<file path="config.mk">
export PLATFORM = asap7
export DESIGN_NAME = sysid_ctrl
export DESIGN_NICKNAME = d
export VERILOG_FILES = /design/src/rtl/sysid_ctrl_pkg.sv /design/src/rtl/sysid_ctrl.sv
export SDC_FILE = /design/constraint.sdc
export NUM_CORES = 1
export LEC_CHECK = 0
export BUFFER_PORTS_ARGS = -buffer_cell BUFx2_ASAP7_75t_R
export CORE_MARGIN = 1
export CORE_UTILIZATION = 62
export CORNER = TC
export CTS_BUF_LIST = BUFx4_ASAP7_75t_R
export CTS_CLUSTER_DIAMETER = 5
export DETAILED_ROUTE_END_ITERATION = 6
export PLACE_DENSITY = 0.95
export SETUP_SLACK_MARGIN = 20.0
export SYNTH_ARGS = -nofsm -noshare
export SYNTH_HDL_FRONTEND = slang
export SYNTH_SLANG_ARGS = --single-unit
</file>
<file path="constraint.sdc">
# times in ps, capacitances in fF
create_clock -name clock -period 610 [get_ports clock]
set_clock_uncertainty 20 [all_clocks]
set_input_delay 91.5 -clock clock [delete_from_list [all_inputs] [get_ports clock]]
set_output_delay 91.5 -clock clock [all_outputs]
set_load 2 [all_outputs]
</file>
<file path="src/rtl/sysid_ctrl_pkg.sv">
// rtl/sysid_ctrl_pkg.sv - shared states, slave addresses and default ID constants for sysid_ctrl
package sysid_ctrl_pkg;

    typedef enum logic [2:0] {
        ST_IDLE  = 3'd0,
        ST_RD_ID = 3'd1,
        ST_RD_TS = 3'd2,
        ST_CHK   = 3'd3,
        ST_DONE  = 3'd4
    } state_t;

    localparam logic        SYSID_ADDR_ID = 1'b0;
    localparam logic        SYSID_ADDR_TS = 1'b1;

    localparam logic [31:0] SYSID_DEFAULT_ID = 32'h0000_0000;
    localparam logic [31:0] SYSID_DEFAULT_TS = 32'h4E4D_FF79;

endpackage

</file>
<file path="src/rtl/sysid_ctrl.sv">
// rtl/sysid_ctrl.sv - system ID checker sharing the sysid slave with a host port (optional SYSID_CTRL_AUTOSTART_EN)
module sysid_ctrl
    import sysid_ctrl_pkg::*;
#(
    parameter logic [31:0] EXPECTED_ID = SYSID_DEFAULT_ID,
    parameter logic [31:0] EXPECTED_TS = SYSID_DEFAULT_TS,
    parameter int          MAX_TRY     = 3
) (
    input  logic        clock,
    input  logic        reset_n,
    input  logic        start,
    input  logic        host_read,
    input  logic        host_address,
    output logic        host_waitrequest,
    output logic        host_readdatavalid,
    output logic [31:0] host_readdata,
    output logic        sid_address,
    input  logic [31:0] sid_readdata,
    output logic        busy,
    output logic        done,
    output logic        pass,
    output logic [2:0]  tries
);

    localparam logic [2:0] MAX_TRY_W = 3'(MAX_TRY);

    state_t      state_q;
    state_t      state_d;
    logic [31:0] id_q;
    logic [31:0] ts_q;
    logic [2:0]  tries_q;
    logic        done_q;
    logic        pass_q;
    logic        rdv_q;
    logic [31:0] rdata_q;

    logic        start_eff;
    logic        idle_like;
    logic        host_accept;
    logic        check_ok;
    logic        launch;
    logic        retry;
    logic        finish;

`ifdef SYSID_CTRL_AUTOSTART_EN
    logic autostart_q;

    // Held high through reset so the first released cycle acts as a start request
    always_ff @(posedge clock) begin
        autostart_q <= !reset_n;
    end

    assign start_eff = start | autostart_q;
`else
    assign start_eff = start;
`endif

    assign idle_like        = (state_q == ST_IDLE) || (state_q == ST_DONE);
    assign check_ok         = (id_q == EXPECTED_ID) && (ts_q == EXPECTED_TS);
    assign host_accept      = idle_like && !start_eff && host_read;
    assign host_waitrequest = !idle_like || start_eff;

    assign busy               = !idle_like;
    assign done               = done_q;
    assign pass               = pass_q;
    assign tries              = tries_q;
    assign host_readdatavalid = rdv_q;
    assign host_readdata      = rdata_q;

    // Checker owns the slave address while reading; otherwise the host address passes through
    always_comb begin
        sid_address = host_address;
        case (state_q)
            ST_RD_ID: sid_address = SYSID_ADDR_ID;
            ST_RD_TS: sid_address = SYSID_ADDR_TS;
            default:  sid_address = host_address;
        endcase
    end

    // State register
    always_ff @(posedge clock) begin
        if (!reset_n) begin
            state_q <= ST_IDLE;
        end else begin
            state_q <= state_d;
        end
    end

    // Next-state logic and the one-cycle control strobes for the datapath
    always_comb begin
        state_d = state_q;
        launch  = 1'b0;
        retry   = 1'b0;
        finish  = 1'b0;
        case (state_q)
            ST_IDLE, ST_DONE: begin
                if (start_eff) begin
                    state_d = ST_RD_ID;
                    launch  = 1'b1;
                end
            end
            ST_RD_ID: state_d = ST_RD_TS;
            ST_RD_TS: state_d = ST_CHK;
            ST_CHK: begin
                if (check_ok) begin
                    state_d = ST_DONE;
                    finish  = 1'b1;
                end else if (tries_q < MAX_TRY_W) begin
                    state_d = ST_RD_ID;
                    retry   = 1'b1;
                end else begin
                    state_d = ST_DONE;
                    finish  = 1'b1;
                end
            end
            default: state_d = ST_IDLE;
        endcase
    end

    // Captured slave words and check status
    always_ff @(posedge clock) begin
        if (!reset_n) begin
            id_q    <= '0;
            ts_q    <= '0;
            tries_q <= '0;
            done_q  <= 1'b0;
            pass_q  <= 1'b0;
        end else begin
            if (state_q == ST_RD_ID) begin
                id_q <= sid_readdata;
            end
            if (state_q == ST_RD_TS) begin
                ts_q <= sid_readdata;
            end
            if (launch) begin
                done_q  <= 1'b0;
                pass_q  <= 1'b0;
                tries_q <= 3'd1;
            end
            if (retry) begin
                tries_q <= tries_q + 3'd1;
            end
            if (finish) begin
                done_q <= 1'b1;
                pass_q <= check_ok;
            end
        end
    end

    // Host read response: one valid pulse per accepted read, data held until the next one
    always_ff @(posedge clock) begin
        if (!reset_n) begin
            rdv_q   <= 1'b0;
            rdata_q <= '0;
        end else begin
            rdv_q <= host_accept;
            if (host_accept) begin
                rdata_q <= sid_readdata;
            end
        end
    end

endmodule

</file>
After elaboration in Yosys (flattened, before gate mapping)
Index checks and enable logic that the tools add are counted.
Widths: inputs -> output; s select.
- register bits after elaboration: 105
- logic and storage cells: 46
- input port bits: 37
- output and inout bits: 41
- mux-type cells: 18
- equality and inequality tests: 6
- reduce and logical (&&, ||, !) cells: 12
- order comparisons: 1
- add/subtract/negate cells: 1
- operators by type and width (cell ; count):
    $eq 32x31->1 const B ; 1
    $logic_not 32->1 ; 1
    $mux 3 ; 5
    $pmux 3 s4 ; 1
    $mux 1 ; 11
    $eq 3x2->1 const B ; 2
    $reduce_bool 2->1 ; 2
    $add 3x1->3 const B ; 1
    $eq 3x1->1 const B ; 1
    $eq 3x3->1 const B ; 1
    $logic_and 1x1->1 ; 3
    $logic_not 3->1 ; 1
    $lt 3x2->1 const B ; 1
    $logic_not 1->1 ; 2
    $logic_or 1x1->1 ; 2
    $ne 2x2->1 const B ; 1
    $pmux 1 s2 ; 1
    $reduce_or 2->1 ; 1

Logic depth before layout (Yosys ltp)
Gate-level depths: netlist (run 1).
- depth after elaboration: 5
- depth in mapped cells: 6
- mapped depth without buffers: 6

Worst setup path before layout (run 1)
No wires, ideal clock.
- kind: register to output
- start: register state_q[1]
- end: output port sid_address
- data arrival time: 212.9 ps
- stages on the path, launching flop included: 6
- required time: 498.5 ps
- slack: 285.6 ps
- path buffers: 2
- cells stage by stage: DFFHQNx1 INVx1 OR3x1 BUFx2 BUFx2 AO21x1
- word-level cells in the longest chain between the ends: 2
- elaborated cells on any way between the ends: 3
- those cells by class: eq/ne (2); mux (1)
- ends and longest elaborated chain (item ; RTL line ; RTL):
    from (decl) ; sysid_ctrl.sv:27 ; state_t state_q;
    from (signal assigned) ; sysid_ctrl.sv:85 ; state_q <= state_d;
    $eq 3x2->1 or $eq 3x1->1 (tied branches) ; sysid_ctrl.sv:73 ; case (state_q)
    $pmux 1 s2 (*) ; sysid_ctrl.sv:73 ;
    to (decl) ; sysid_ctrl.sv:17 ; output logic sid_address,
Every way passes the cells marked *; elsewhere a longest branch is shown, timed or not.

Final worst setup path (run 1)
- start: register state_q[0]
- end: register rdata_q[3], in the netlist host_readdata[3]
- word-level cells in the longest chain between the ends: 4
- elaborated cells on any way between the ends: 5
- those cells by class: eq/ne (1); reduce/logical (4)
- ends and longest elaborated chain (item ; RTL line ; RTL):
    $eq 3x3->1 or $logic_not 3->1 (tied branches) ; sysid_ctrl.sv:58 ; assign idle_like = (state_q == ST_IDLE) || (state_q == ST_DONE);
    $logic_or 1x1->1 (*) ; sysid_ctrl.sv:58 ;
    $logic_and 1x1->1 (*) (2 in series) ; sysid_ctrl.sv:60 ; assign host_accept = idle_like && !start_eff && host_read;
    to (signal assigned) ; sysid_ctrl.sv:158 ; rdata_q <= sid_readdata;
    to (decl) ; sysid_ctrl.sv:35 ; logic [31:0] rdata_q;
Marks and branches as above.
A chain may end at the register's enable or synchronous reset.

==> impl_metrics.csv, run 1 <==
group,metric,value,unit
synthesis,synth_top_area_share,50.8,%
synthesis,synthTopCellsByCount,"DFFHQNx1 (104), OA211x2 (98), NAND2x1 (63)",
power_and_ir_drop,power.total,443,uW
place,port_buffers,76,
place,placed_cells,551,
clock_network,worst_skew_pair.late_latency,66,ps
cells_and_area,stdcell_count,566,
synthesis,synth_comb_area_leader,"compound AO/OA/AOI/OAI gates",
worst_setup_path,cp_max_fo,32,
clock_network,htree_levels,3,
floorplanning,fp.dieW,11.8,um
worst_setup_path,crit_slowest_cell,"NAND2x1",
worst_setup_path,path_common_cell,"NAND2x1",
synthesis,synth_xor_area_share,0,%
cells_and_area,layout-drive-gt1-share,41.7,%
synthesis,ys_async_sr_fraction,0,%
sta,fin_crit_sh,70.1,%
global_route,grt_usage,9.64,%
flow_run,drv_cap,0,
worst_setup_path,startpoint_type,"register",
synthesis,yosysSeqAreaShare,50.8,%
detailed_routing,wire_per_inst,1.91,um
worst_setup_path,worstPathArrival,459,ps
detailed_routing,drt-initial-drc-count,182,
global_route,grt.overflow.total,0,
place,hpwl,748,um
global_route,grt_pass1_wl,1780,um
sta,max_freq,2340,MHz
power_and_ir_drop,max-vdd-ir-drop,2190,uV
synthesis,synthCells,433,
power_and_ir_drop,intPower,316,uW
cells_and_area,syn2layout_area_growth,11.5,%
power_and_ir_drop,power_frac_comb,22.6,%
cells_and_area,layout.nets,527,
worst_setup_path,endpoint_kind,"register",
clock_network,cts.path.max_buffers,2,
worst_setup_path,crit_chain,"NAND2x1, NOR2x1, BUFx3, NAND2x1, OA211x2",
synthesis,ys_ff_latch,104,
sta,max_slew_margin,2.02,%
power_and_ir_drop,switching_share,28.7,%
power_and_ir_drop,p_seq_share,55.7,%
detailed_routing,routed_wirelength,1080,um
power_and_ir_drop,clockPowerShare,21.7,%
worst_hold_path,hold_path_class,"in2reg",
cells_and_area,num_antenna_cells,0,
place,gp_congestion,0.563,
clock_network,cts_made_buffers,9,
synthesis,synth_area_leaders,"DFFHQNx1 (51%), OA211x2 (19%), NAND2x1 (9.2%)",
power_and_ir_drop,p_sw,127,uW
floorplanning,die-area,140,um2
synthesis,ys.flop_type,"DFFHQNx1",
floorplanning,die_h,11.8,um
clock_network,path_clk_slew,30,ps
sta,worstMarginPinSlew,314,ps
synthesis,synth-simple-area-share,16.3,%
synthesis,yosysWarnings,1,
worst_setup_path,cp_slowest_stage_delay,112,ps
detailed_routing,via_count,4201,
synthesis,synth-adder-area-share,0,%
worst_setup_path,criticalPathCategory,"reg2reg",
floorplanning,std_cell_rows,36,
clock_network,cts_hold_buf,0,
worst_setup_path,worstPathRequired,642,ps
floorplanning,ios,78,
detailed_routing,viasPerCell,7.42,
synthesis,synth_compound_area_share,24.9,%
run_status,status,"finished clean",
synthesis,yosys.cell_types.count,18,
global_route,grt_start_max_net_pins,106,
synthesis,yosysTopAreaCell,"DFFHQNx1",
floorplanning,coreArea,95.0,um2
clock_network,ctsResizeCount,0,
synthesis,yosysMostFrequentCell,"DFFHQNx1",
synthesis,avgSynthCellArea,0.138,um2
detailed_routing,drt_drc_violations_left,0,
clock_network,cts_tree,"built",
sta,fin_tns_setup,0,ps
clock_network,root_buffer,"BUFx4",
power_and_ir_drop,power_density,6660,nW/um2
sta,rsz0062_at_grt,"false",
sta,setup_viol,0,
sta,finalCriticalPeriod,427,ps
synthesis,syn_nets,470,
detailed_routing,ant_nets,0,
global_route,grt_pass1_vias,3976,
power_and_ir_drop,p_leak,57.4,nW
clock_network,clkSinkCount,104,
clock_network,postCtsSetupBuffers,0,
detailed_routing,drt-pass1-iter-count,4,
sta,report.final.slew_viol_count,0,
synthesis,syn_area,59.7,um2
sta,hold_viol,0,
floorplanning,initial_core_util,62.8,%
sequential cells by signal, summed over array words and instances (netlist names):
signal and cells:
host_readdatavalid 1, pass 1, id_q 32, ts_q 32, host_readdata 32, done 1
tries 2, state_q 3
power groups by stage:
stage | Sequential, mW | Combinational, mW | Clock [mW]
after detailed placement | 0.256 | 0.0992 | 0
after floorplan | 0.255 | 0.0812 | 0
after global placement | 0.256 | 0.0974 | 0
after global routing | 0.248 | 0.105 | 0.101
final | 0.247 | 0.100 | 0.0962
after CTS | 0.247 | 0.0999 | 0.0957
area by class of cell:
class / count / area [um2]
Inverter: 51 / 2.23
Clock inverter: 6 / 0.437
Multi-Input combinational cell: 243 / 24.6
Sequential cell: 104 / 30.3
Tap cell: 72 / 2.10
Timing Repair Buffer: 80 / 5.89
Fill cell: 449 / 28.4
Tie cell: 1 / 0.0437
Clock buffer: 9 / 0.919
final timing paths:
| check | depth (start not counted) | slack [ps] | to | from |
|---|---|---|---|---|
| min reg2reg | 1 | 42 | tries[1] | tries[1] |
| min | 2 | 37 | host_readdata[25] | sid_readdata[25] |
| max reg2reg | 5 | 183 | host_readdata[3] | state_q[0] |
| max | 5 | 183 | host_readdata[3] | state_q[0] |
through the flow:
stage / setup WS (ps) / cell area [um2] / utilization (%) / hold slack (ps)
2_1_floorplan: 286 / 59.7 / - / 38.2
6_report: 183 / 66.6 / 70.1 / 36.9
5_1_grt: 165 / 66.6 / 70.1 / 33.9
4_1_cts: 189 / 66.6 / 70.1 / 36.3
3_3_place_gp: 192 / 65.2 / 68.6 / 40.3
3_5_place_dp: 186 / 65.2 / 68.6 / 42.4
placed cells by master (no fill, tap or decap), types with 3 or more instances in the layout:
master and instances:
DFFHQNx1 104, NAND2x1 63, BUFx4 9, OR2x2 10, BUFx2 76, OR3x1 3, INVx2 3, NOR2x1 5
AND4x1 10, INVx1 51, OR4x1 5, AO21x1 35, AND5x1 4, BUFx3 4, AND3x1 5, OA211x2 98
worst max-delay path, delay by kind of cell (launching register included):
kind            cells  cell delay, ps
simple gates        3             200
flops               1              72
buf+inv             1              57
compound gates      1              56
cell families after synthesis:
kind of cell / count (synthesis)
AO/OA/AOI/OAI: 136
buffers and inverters: 85
flip-flops: 104
other: 1
AND/OR/NAND/NOR: 107
per-layer routing:
layer / vias up / GRT usage (%) / wire, um
M3: 311 / 19.5 / 520
M6: 0 / 0 / 0
M4: 49 / 3.43 / 133
M2: 2220 / 21.4 / 383
M7: - / 0 / 0
M5: 0 / 3.01 / 43
M1: 1621 / - / -
Power figures use the tool's default switching activity.
==> run 2: changes to the inputs <==
--- a/config.mk
+++ b/config.mk
@@ -7,7 +7,7 @@
 export LEC_CHECK = 0
 export BUFFER_PORTS_ARGS = -buffer_cell BUFx2_ASAP7_75t_R
 export CORE_MARGIN = 1
-export CORE_UTILIZATION = 62
+export CORE_UTILIZATION = 58
 export CORNER = TC
 export CTS_BUF_LIST = BUFx4_ASAP7_75t_R
 export CTS_CLUSTER_DIAMETER = 5
==> constraint.sdc (replaced) <==
# times in ps, capacitances in fF
create_clock -name clock -period 400 [get_ports clock]
set_clock_uncertainty 20 [all_clocks]
set_input_delay 60 -clock clock [delete_from_list [all_inputs] [get_ports clock]]
set_output_delay 60 -clock clock [all_outputs]
set_load 2 [all_outputs]
==> run 2 against run 1 <==
First-iteration DRC count fell by 21%; die area rose by 5.7%; critical path type is now reg2out; count of clock-buffer cells in the layout did not move; critical path depth did not move.
==> impl_metrics.csv, run 2 (synthesized netlist as in run 1, its figures left out) <==
group,metric,value,unit
clock_network,path_clk_slew,30,ps
clock_network,clkSinkCount,104,
power_and_ir_drop,power_density,10000,nW/um2
place,gp_congestion,0.542,
cells_and_area,layout_common_cells,"DFFHQNx1 (104), OA211x2 (98), BUFx2 (76), NAND2x1 (63), INVx1 (51)",
sta,setup_viol,0,
power_and_ir_drop,intPower,483,uW
floorplanning,std_cell_rows,37,
worst_hold_path,hp-start,"sid_readdata[29]",
detailed_routing,viasPerCell,7.40,
cells_and_area,num_antenna_cells,0,
clock_network,htree_levels,3,
power_and_ir_drop,p_sw,191,uW
detailed_routing,drt-pass1-iter-count,4,
global_route,grt.overflow.total,0,
cells_and_area,syn2layout_area_growth,12.6,%
cells_and_area,mostFrequentLayoutCell,"DFFHQNx1",
cells_and_area,layout-drive-gt1-share,42.3,%
sta,hold_viol,0,
place,pre_cts_slack,90.0,ps
floorplanning,coreArea,101,um2
power_and_ir_drop,p_leak,58.5,nW
worst_setup_path,criticalPathCategory,"reg2out",
sta,fin_ws,33.3,ps
place,hpwl,770,um
worst_setup_path,critPathTopFamily,"buffers and inverters",
place,dpl_cell_area,65.8,um2
worst_setup_path,crit_chain,"NAND2x1, NOR2x1, BUFx4f, INVx1, BUFx2",
global_route,grt_pass1_vias,3927,
detailed_routing,drt-initial-drc-count,144,
sta,max_slew_margin,57.2,%
cells_and_area,layout.nets,532,
power_and_ir_drop,switching_share,28.3,%
clock_network,cts.path.max_buffers,2,
worst_setup_path,worstPathArrival,287,ps
sta,whs,5.04,ps
worst_setup_path,cp.buffers_inverters,3,
sta,rsz0062_at_grt,"false",
clock_network,worst_skew_pair.late_latency,66,ps
clock_network,cts_tree,"built",
power_and_ir_drop,max-vdd-ir-drop,3980,uV
power_and_ir_drop,power.total,673,uW
floorplanning,ios,78,
sta,finalCriticalPeriod,367,ps
cells_and_area,fin_area,67.3,um2
run_status,status,"finished clean",
worst_setup_path,startpoint_type,"register",
clock_network,root_buffer,"BUFx4",
detailed_routing,wire_per_inst,1.93,um
floorplanning,initial_core_util,59.2,%
worst_hold_path,hold_path_class,"in2reg",
floorplanning,fp.dieW,12.1,um
worst_setup_path,rr_startpoint,"id_q[25]",
floorplanning,die-area,148,um2
cells_and_area,post-route-util,66.7,%
worst_setup_path,cp_slowest_stage_delay,68,ps
sta,fin_crit_sh,91.7,%
sta,fin_tns_setup,0,ps
floorplanning,die_h,12.1,um
power_and_ir_drop,clockPowerShare,21.0,%
global_route,grt_start_max_net_pins,60,
place,port_buffers,76,
sta,report.final.slew_viol_count,0,
detailed_routing,routed_wirelength,1110,um
sta,max_freq,2730,MHz
power_and_ir_drop,power_frac_comb,23.0,%
cells_and_area,stdcell_count,573,
detailed_routing,ant_nets,0,
power_and_ir_drop,p_seq_share,56.0,%
detailed_routing,via_count,4243,
worst_setup_path,setup.worst_path.start,"state_q[1]",
worst_setup_path,crit_slowest_cell,"DFFHQNx1",
global_route,grt_usage,9.04,%
clock_network,cts_made_buffers,9,
global_route,grt_pass1_wl,1790,um
worst_setup_path,worstPathRequired,320,ps
worst_setup_path,cp_max_fo,35,
detailed_routing,drt_drc_violations_left,0,
flow_run,drv_cap,0,
place,placed_cells,556,
clock_network,cts_hold_buf,0,
worst_setup_path,endpoint_kind,"output port",
sta,worstMarginPinSlew,137,ps
run 2: changes by cell type in the layout (fill, tap and decap cells not counted):
cell,delta
BUFx10,+1
INVx2,+2
BUFx6f,+2
INVx3,-1
INVx6,-1
BUFx4f,+1
BUFx3,+1
run 2: layout make-up:
class / instances / area, um2
clock inverter: 6 / 0.365
inverter: 51 / 2.23
tap: 74 / 2.16
timing repair buffer: 85 / 6.59
multi-input combinational: 243 / 24.6
clock buffer: 9 / 0.919
fill: 472 / 33.6
sequential: 104 / 30.3
tie: 1 / 0.0437
run 2: timing repair:
item	in CTS	in global routing
gates resized for setup	1	1
setup buffers	1	1
pin swaps	0	0
setup endpoints to repair	1	1
run 2: metal layers:
| metal | share of wire, % | GRT usage, % | wire length, um |
|---|---|---|---|
| M2 | 38 | 21.3 | 424 |
| M3 | 47 | 17.4 | 522 |
| M4 | 11 | 2.93 | 126 |
| M5 | 3.1 | 2.78 | 34 |
| M6 | 0 | 0 | 0 |
| M7 | 0 | 0 | 0 |
run 2: power by group through the flow:
stage	Clock, mW	Combinational, mW	Sequential, mW
floorplan	0	0.124	0.388
global placement	0	0.149	0.390
detailed placement	0	0.152	0.391
CTS	0.141	0.154	0.377
global route	0.150	0.163	0.378
finish	0.141	0.155	0.377
run 2: path summary, 6_finish.rpt:
kind,to,slack [ps],depth (start not counted)
worst max-delay path,host_waitrequest,33,5
worst min-delay path,host_readdata[29],5,2
worst max register to register,tries[0],94,6
worst min register to register,tries[1],41,1
run 2: worst register-to-register path: cells and delay by family, from the launching register on:
family          cells  stage delay (ps)
compound gates      1               28
simple gates        5              184
flops               1               62
==> run 3: changes to the inputs <==
--- a/config.mk
+++ b/config.mk
@@ -12,7 +12,9 @@
 export CTS_BUF_LIST = BUFx4_ASAP7_75t_R
 export CTS_CLUSTER_DIAMETER = 5
 export DETAILED_ROUTE_END_ITERATION = 6
+export MAX_ROUTING_LAYER = M5
 export PLACE_DENSITY = 0.95
+export RECOVER_POWER = 25
 export SETUP_SLACK_MARGIN = 20.0
 export SYNTH_ARGS = -nofsm -noshare
 export SYNTH_HDL_FRONTEND = slang
==> run 3 against run 2 <==
Worst setup slack worse by 2.6 ps; critical path type unchanged; core utilization up 0.087 points; critical path depth unchanged; largest cell class unchanged; register-to-register slack worse by 2 ps; via count up 0.45%; first-iteration DRC count down 1.4%; clock power up 9%; cell count unchanged; routed wire length up 0.63%.
==> impl_metrics.csv, run 3 (synthesized netlist as in run 1, its figures left out) <==
group,metric,value,unit
cells_and_area,mostFrequentLayoutCell,"DFFHQNx1",
global_route,grt_pass1_vias,4004,
cells_and_area,seqCellArea,30.3,um2
worst_setup_path,r2r_cells,6,
clock_network,cts.path.max_buffers,2,
place,port_buffers,76,
detailed_routing,ant_nets,0,
power_and_ir_drop,max-vdd-ir-drop,4010,uV
sta,max_slew_margin,58.0,%
detailed_routing,wire_per_inst,1.94,um
cells_and_area,layout_common_cells,"DFFHQNx1 (104), OA211x2 (98), BUFx2 (76), NAND2x1 (63), INVx1 (51)",
worst_setup_path,r2r_end,"tries[0]",
run_status,status,"finished clean",
flow_run,drv_cap,0,
worst_setup_path,r2r_slack,91,ps
power_and_ir_drop,p_leak,58.6,nW
clock_network,clkSinkCount,104,
floorplanning,ios,78,
detailed_routing,routed_wirelength,1110,um
worst_setup_path,rr_startpoint,"id_q[25]",
clock_network,root_buffer,"BUFx4",
floorplanning,std_cell_rows,37,
detailed_routing,drt_drc_violations_left,0,
sta,hold_viol,0,
global_route,grt_start_max_net_pins,60,
sta,setup_viol,0,
sta,finalCriticalPeriod,369,ps
worst_setup_path,startpoint_type,"register",
detailed_routing,via_count,4262,
place,hpwl,772,um
sta,max_freq,2710,MHz
clock_network,worst_skew_pair.late_latency,68,ps
global_route,grt_pass1_wl,1830,um
floorplanning,coreArea,101,um2
worst_setup_path,setup.worst_path.start,"state_q[0]",
cells_and_area,layout-drive-gt1-share,42.3,%
detailed_routing,drt-initial-drc-count,142,
worst_hold_path,hold_path_class,"in2reg",
cells_and_area,multiInputGateArea,24.6,um2
global_route,grt_usage,12.1,%
sta,fin_crit_sh,92.3,%
floorplanning,fp.dieW,12.1,um
sta,worstMarginPinSlew,134,ps
cells_and_area,fillerInstances,466,
cells_and_area,fin_area,67.3,um2
power_and_ir_drop,power_density,10200,nW/um2
cells_and_area,num_antenna_cells,0,
worst_setup_path,crit_path_end,"host_waitrequest",
cells_and_area,syn2layout_area_growth,12.8,%
worst_setup_path,worstPathArrival,289,ps
worst_setup_path,endpoint_kind,"output port",
floorplanning,initial_core_util,59.2,%
cells_and_area,layout.nets,531,
clock_network,cts_tree,"built",
sta,fin_tns_setup,0,ps
sta,report.final.slew_viol_count,0,
worst_setup_path,cp_max_fo,35,
sta,rsz0062_at_grt,"false",
global_route,grt.overflow.total,0,
place,gp_congestion,0.572,
clock_network,cts_made_buffers,9,
floorplanning,die-area,148,um2
detailed_routing,drt-pass1-iter-count,4,
clock_network,htree_levels,3,
clock_network,path_clk_slew,34,ps
worst_setup_path,criticalPathCategory,"reg2out",
detailed_routing,viasPerCell,7.44,
floorplanning,die_h,12.1,um
place,dpl_cell_area,65.8,um2
worst_setup_path,worstPathRequired,320,ps
==> run 3: stage by stage <==
step	worst slack, ps	hold slack, ps	total power, mW	util [%]	cells
6_report	30.7	2.49	0.684	66.8	573
5_1_grt	19.1	0.937	0.702	66.8	573
4_1_cts	23.0	4.15	0.683	66.7	572
3_5_place_dp	90.1	41.8	0.543	65.2	556
3_3_place_gp	99.4	40.6	0.539	65.2	556
2_1_floorplan	107	38.2	0.512	-	433
==> run 3: worst max-delay path: stages (launching register included) <==
cell and delay [ps]:
DFFHQNx1 70, NAND2x1 36, NOR2x1 22, BUFx5 44
INVx1 24, BUFx2 26
==> run 3: power breakdown <==
part           switching, mW  internal, mW
logic                 0.0753        0.0791
clock network          0.102        0.0508
registers             0.0189         0.358
==> run 3: layout make-up <==
type,count,area share [%]
clock buffer,10,1.52
tap,74,3.20
multi-input combinational,243,36.6
clock inverter,6,0.649
tie,1,0.0649
inverter,51,3.31
timing repair buffer,84,9.66
sequential,104,45.0
==> run 3: worst min path at each step <==
stage,from,to,slack (ps),cells after the start
final,sid_readdata[25],host_readdata[25],2,2
after global routing,sid_readdata[23],ts_q[23],0.9,2
after CTS,sid_readdata[25],host_readdata[25],4,2
after detailed placement,tries[1],tries[1],42,1
after global placement,tries[1],tries[1],41,1
after floorplan,tries[1],tries[1],38,1
==> run 3: per-layer routing <==
metal  GRT usage, %  share of wire [%]  routed length (um)
M2             22.3                 39                 438
M3             17.8                 48                 531
M4             2.26                9.6                 107
M5             2.86                3.1                  35
M6                -                  0                   0
M7                -                  0                   0
==> run 3: what timing repair did <==
item,CTS,global route
hold buffers,0,0
endpoints found under the setup margin,1,1
pin swaps,0,0
resized for setup,2,1
setup buffers,0,1
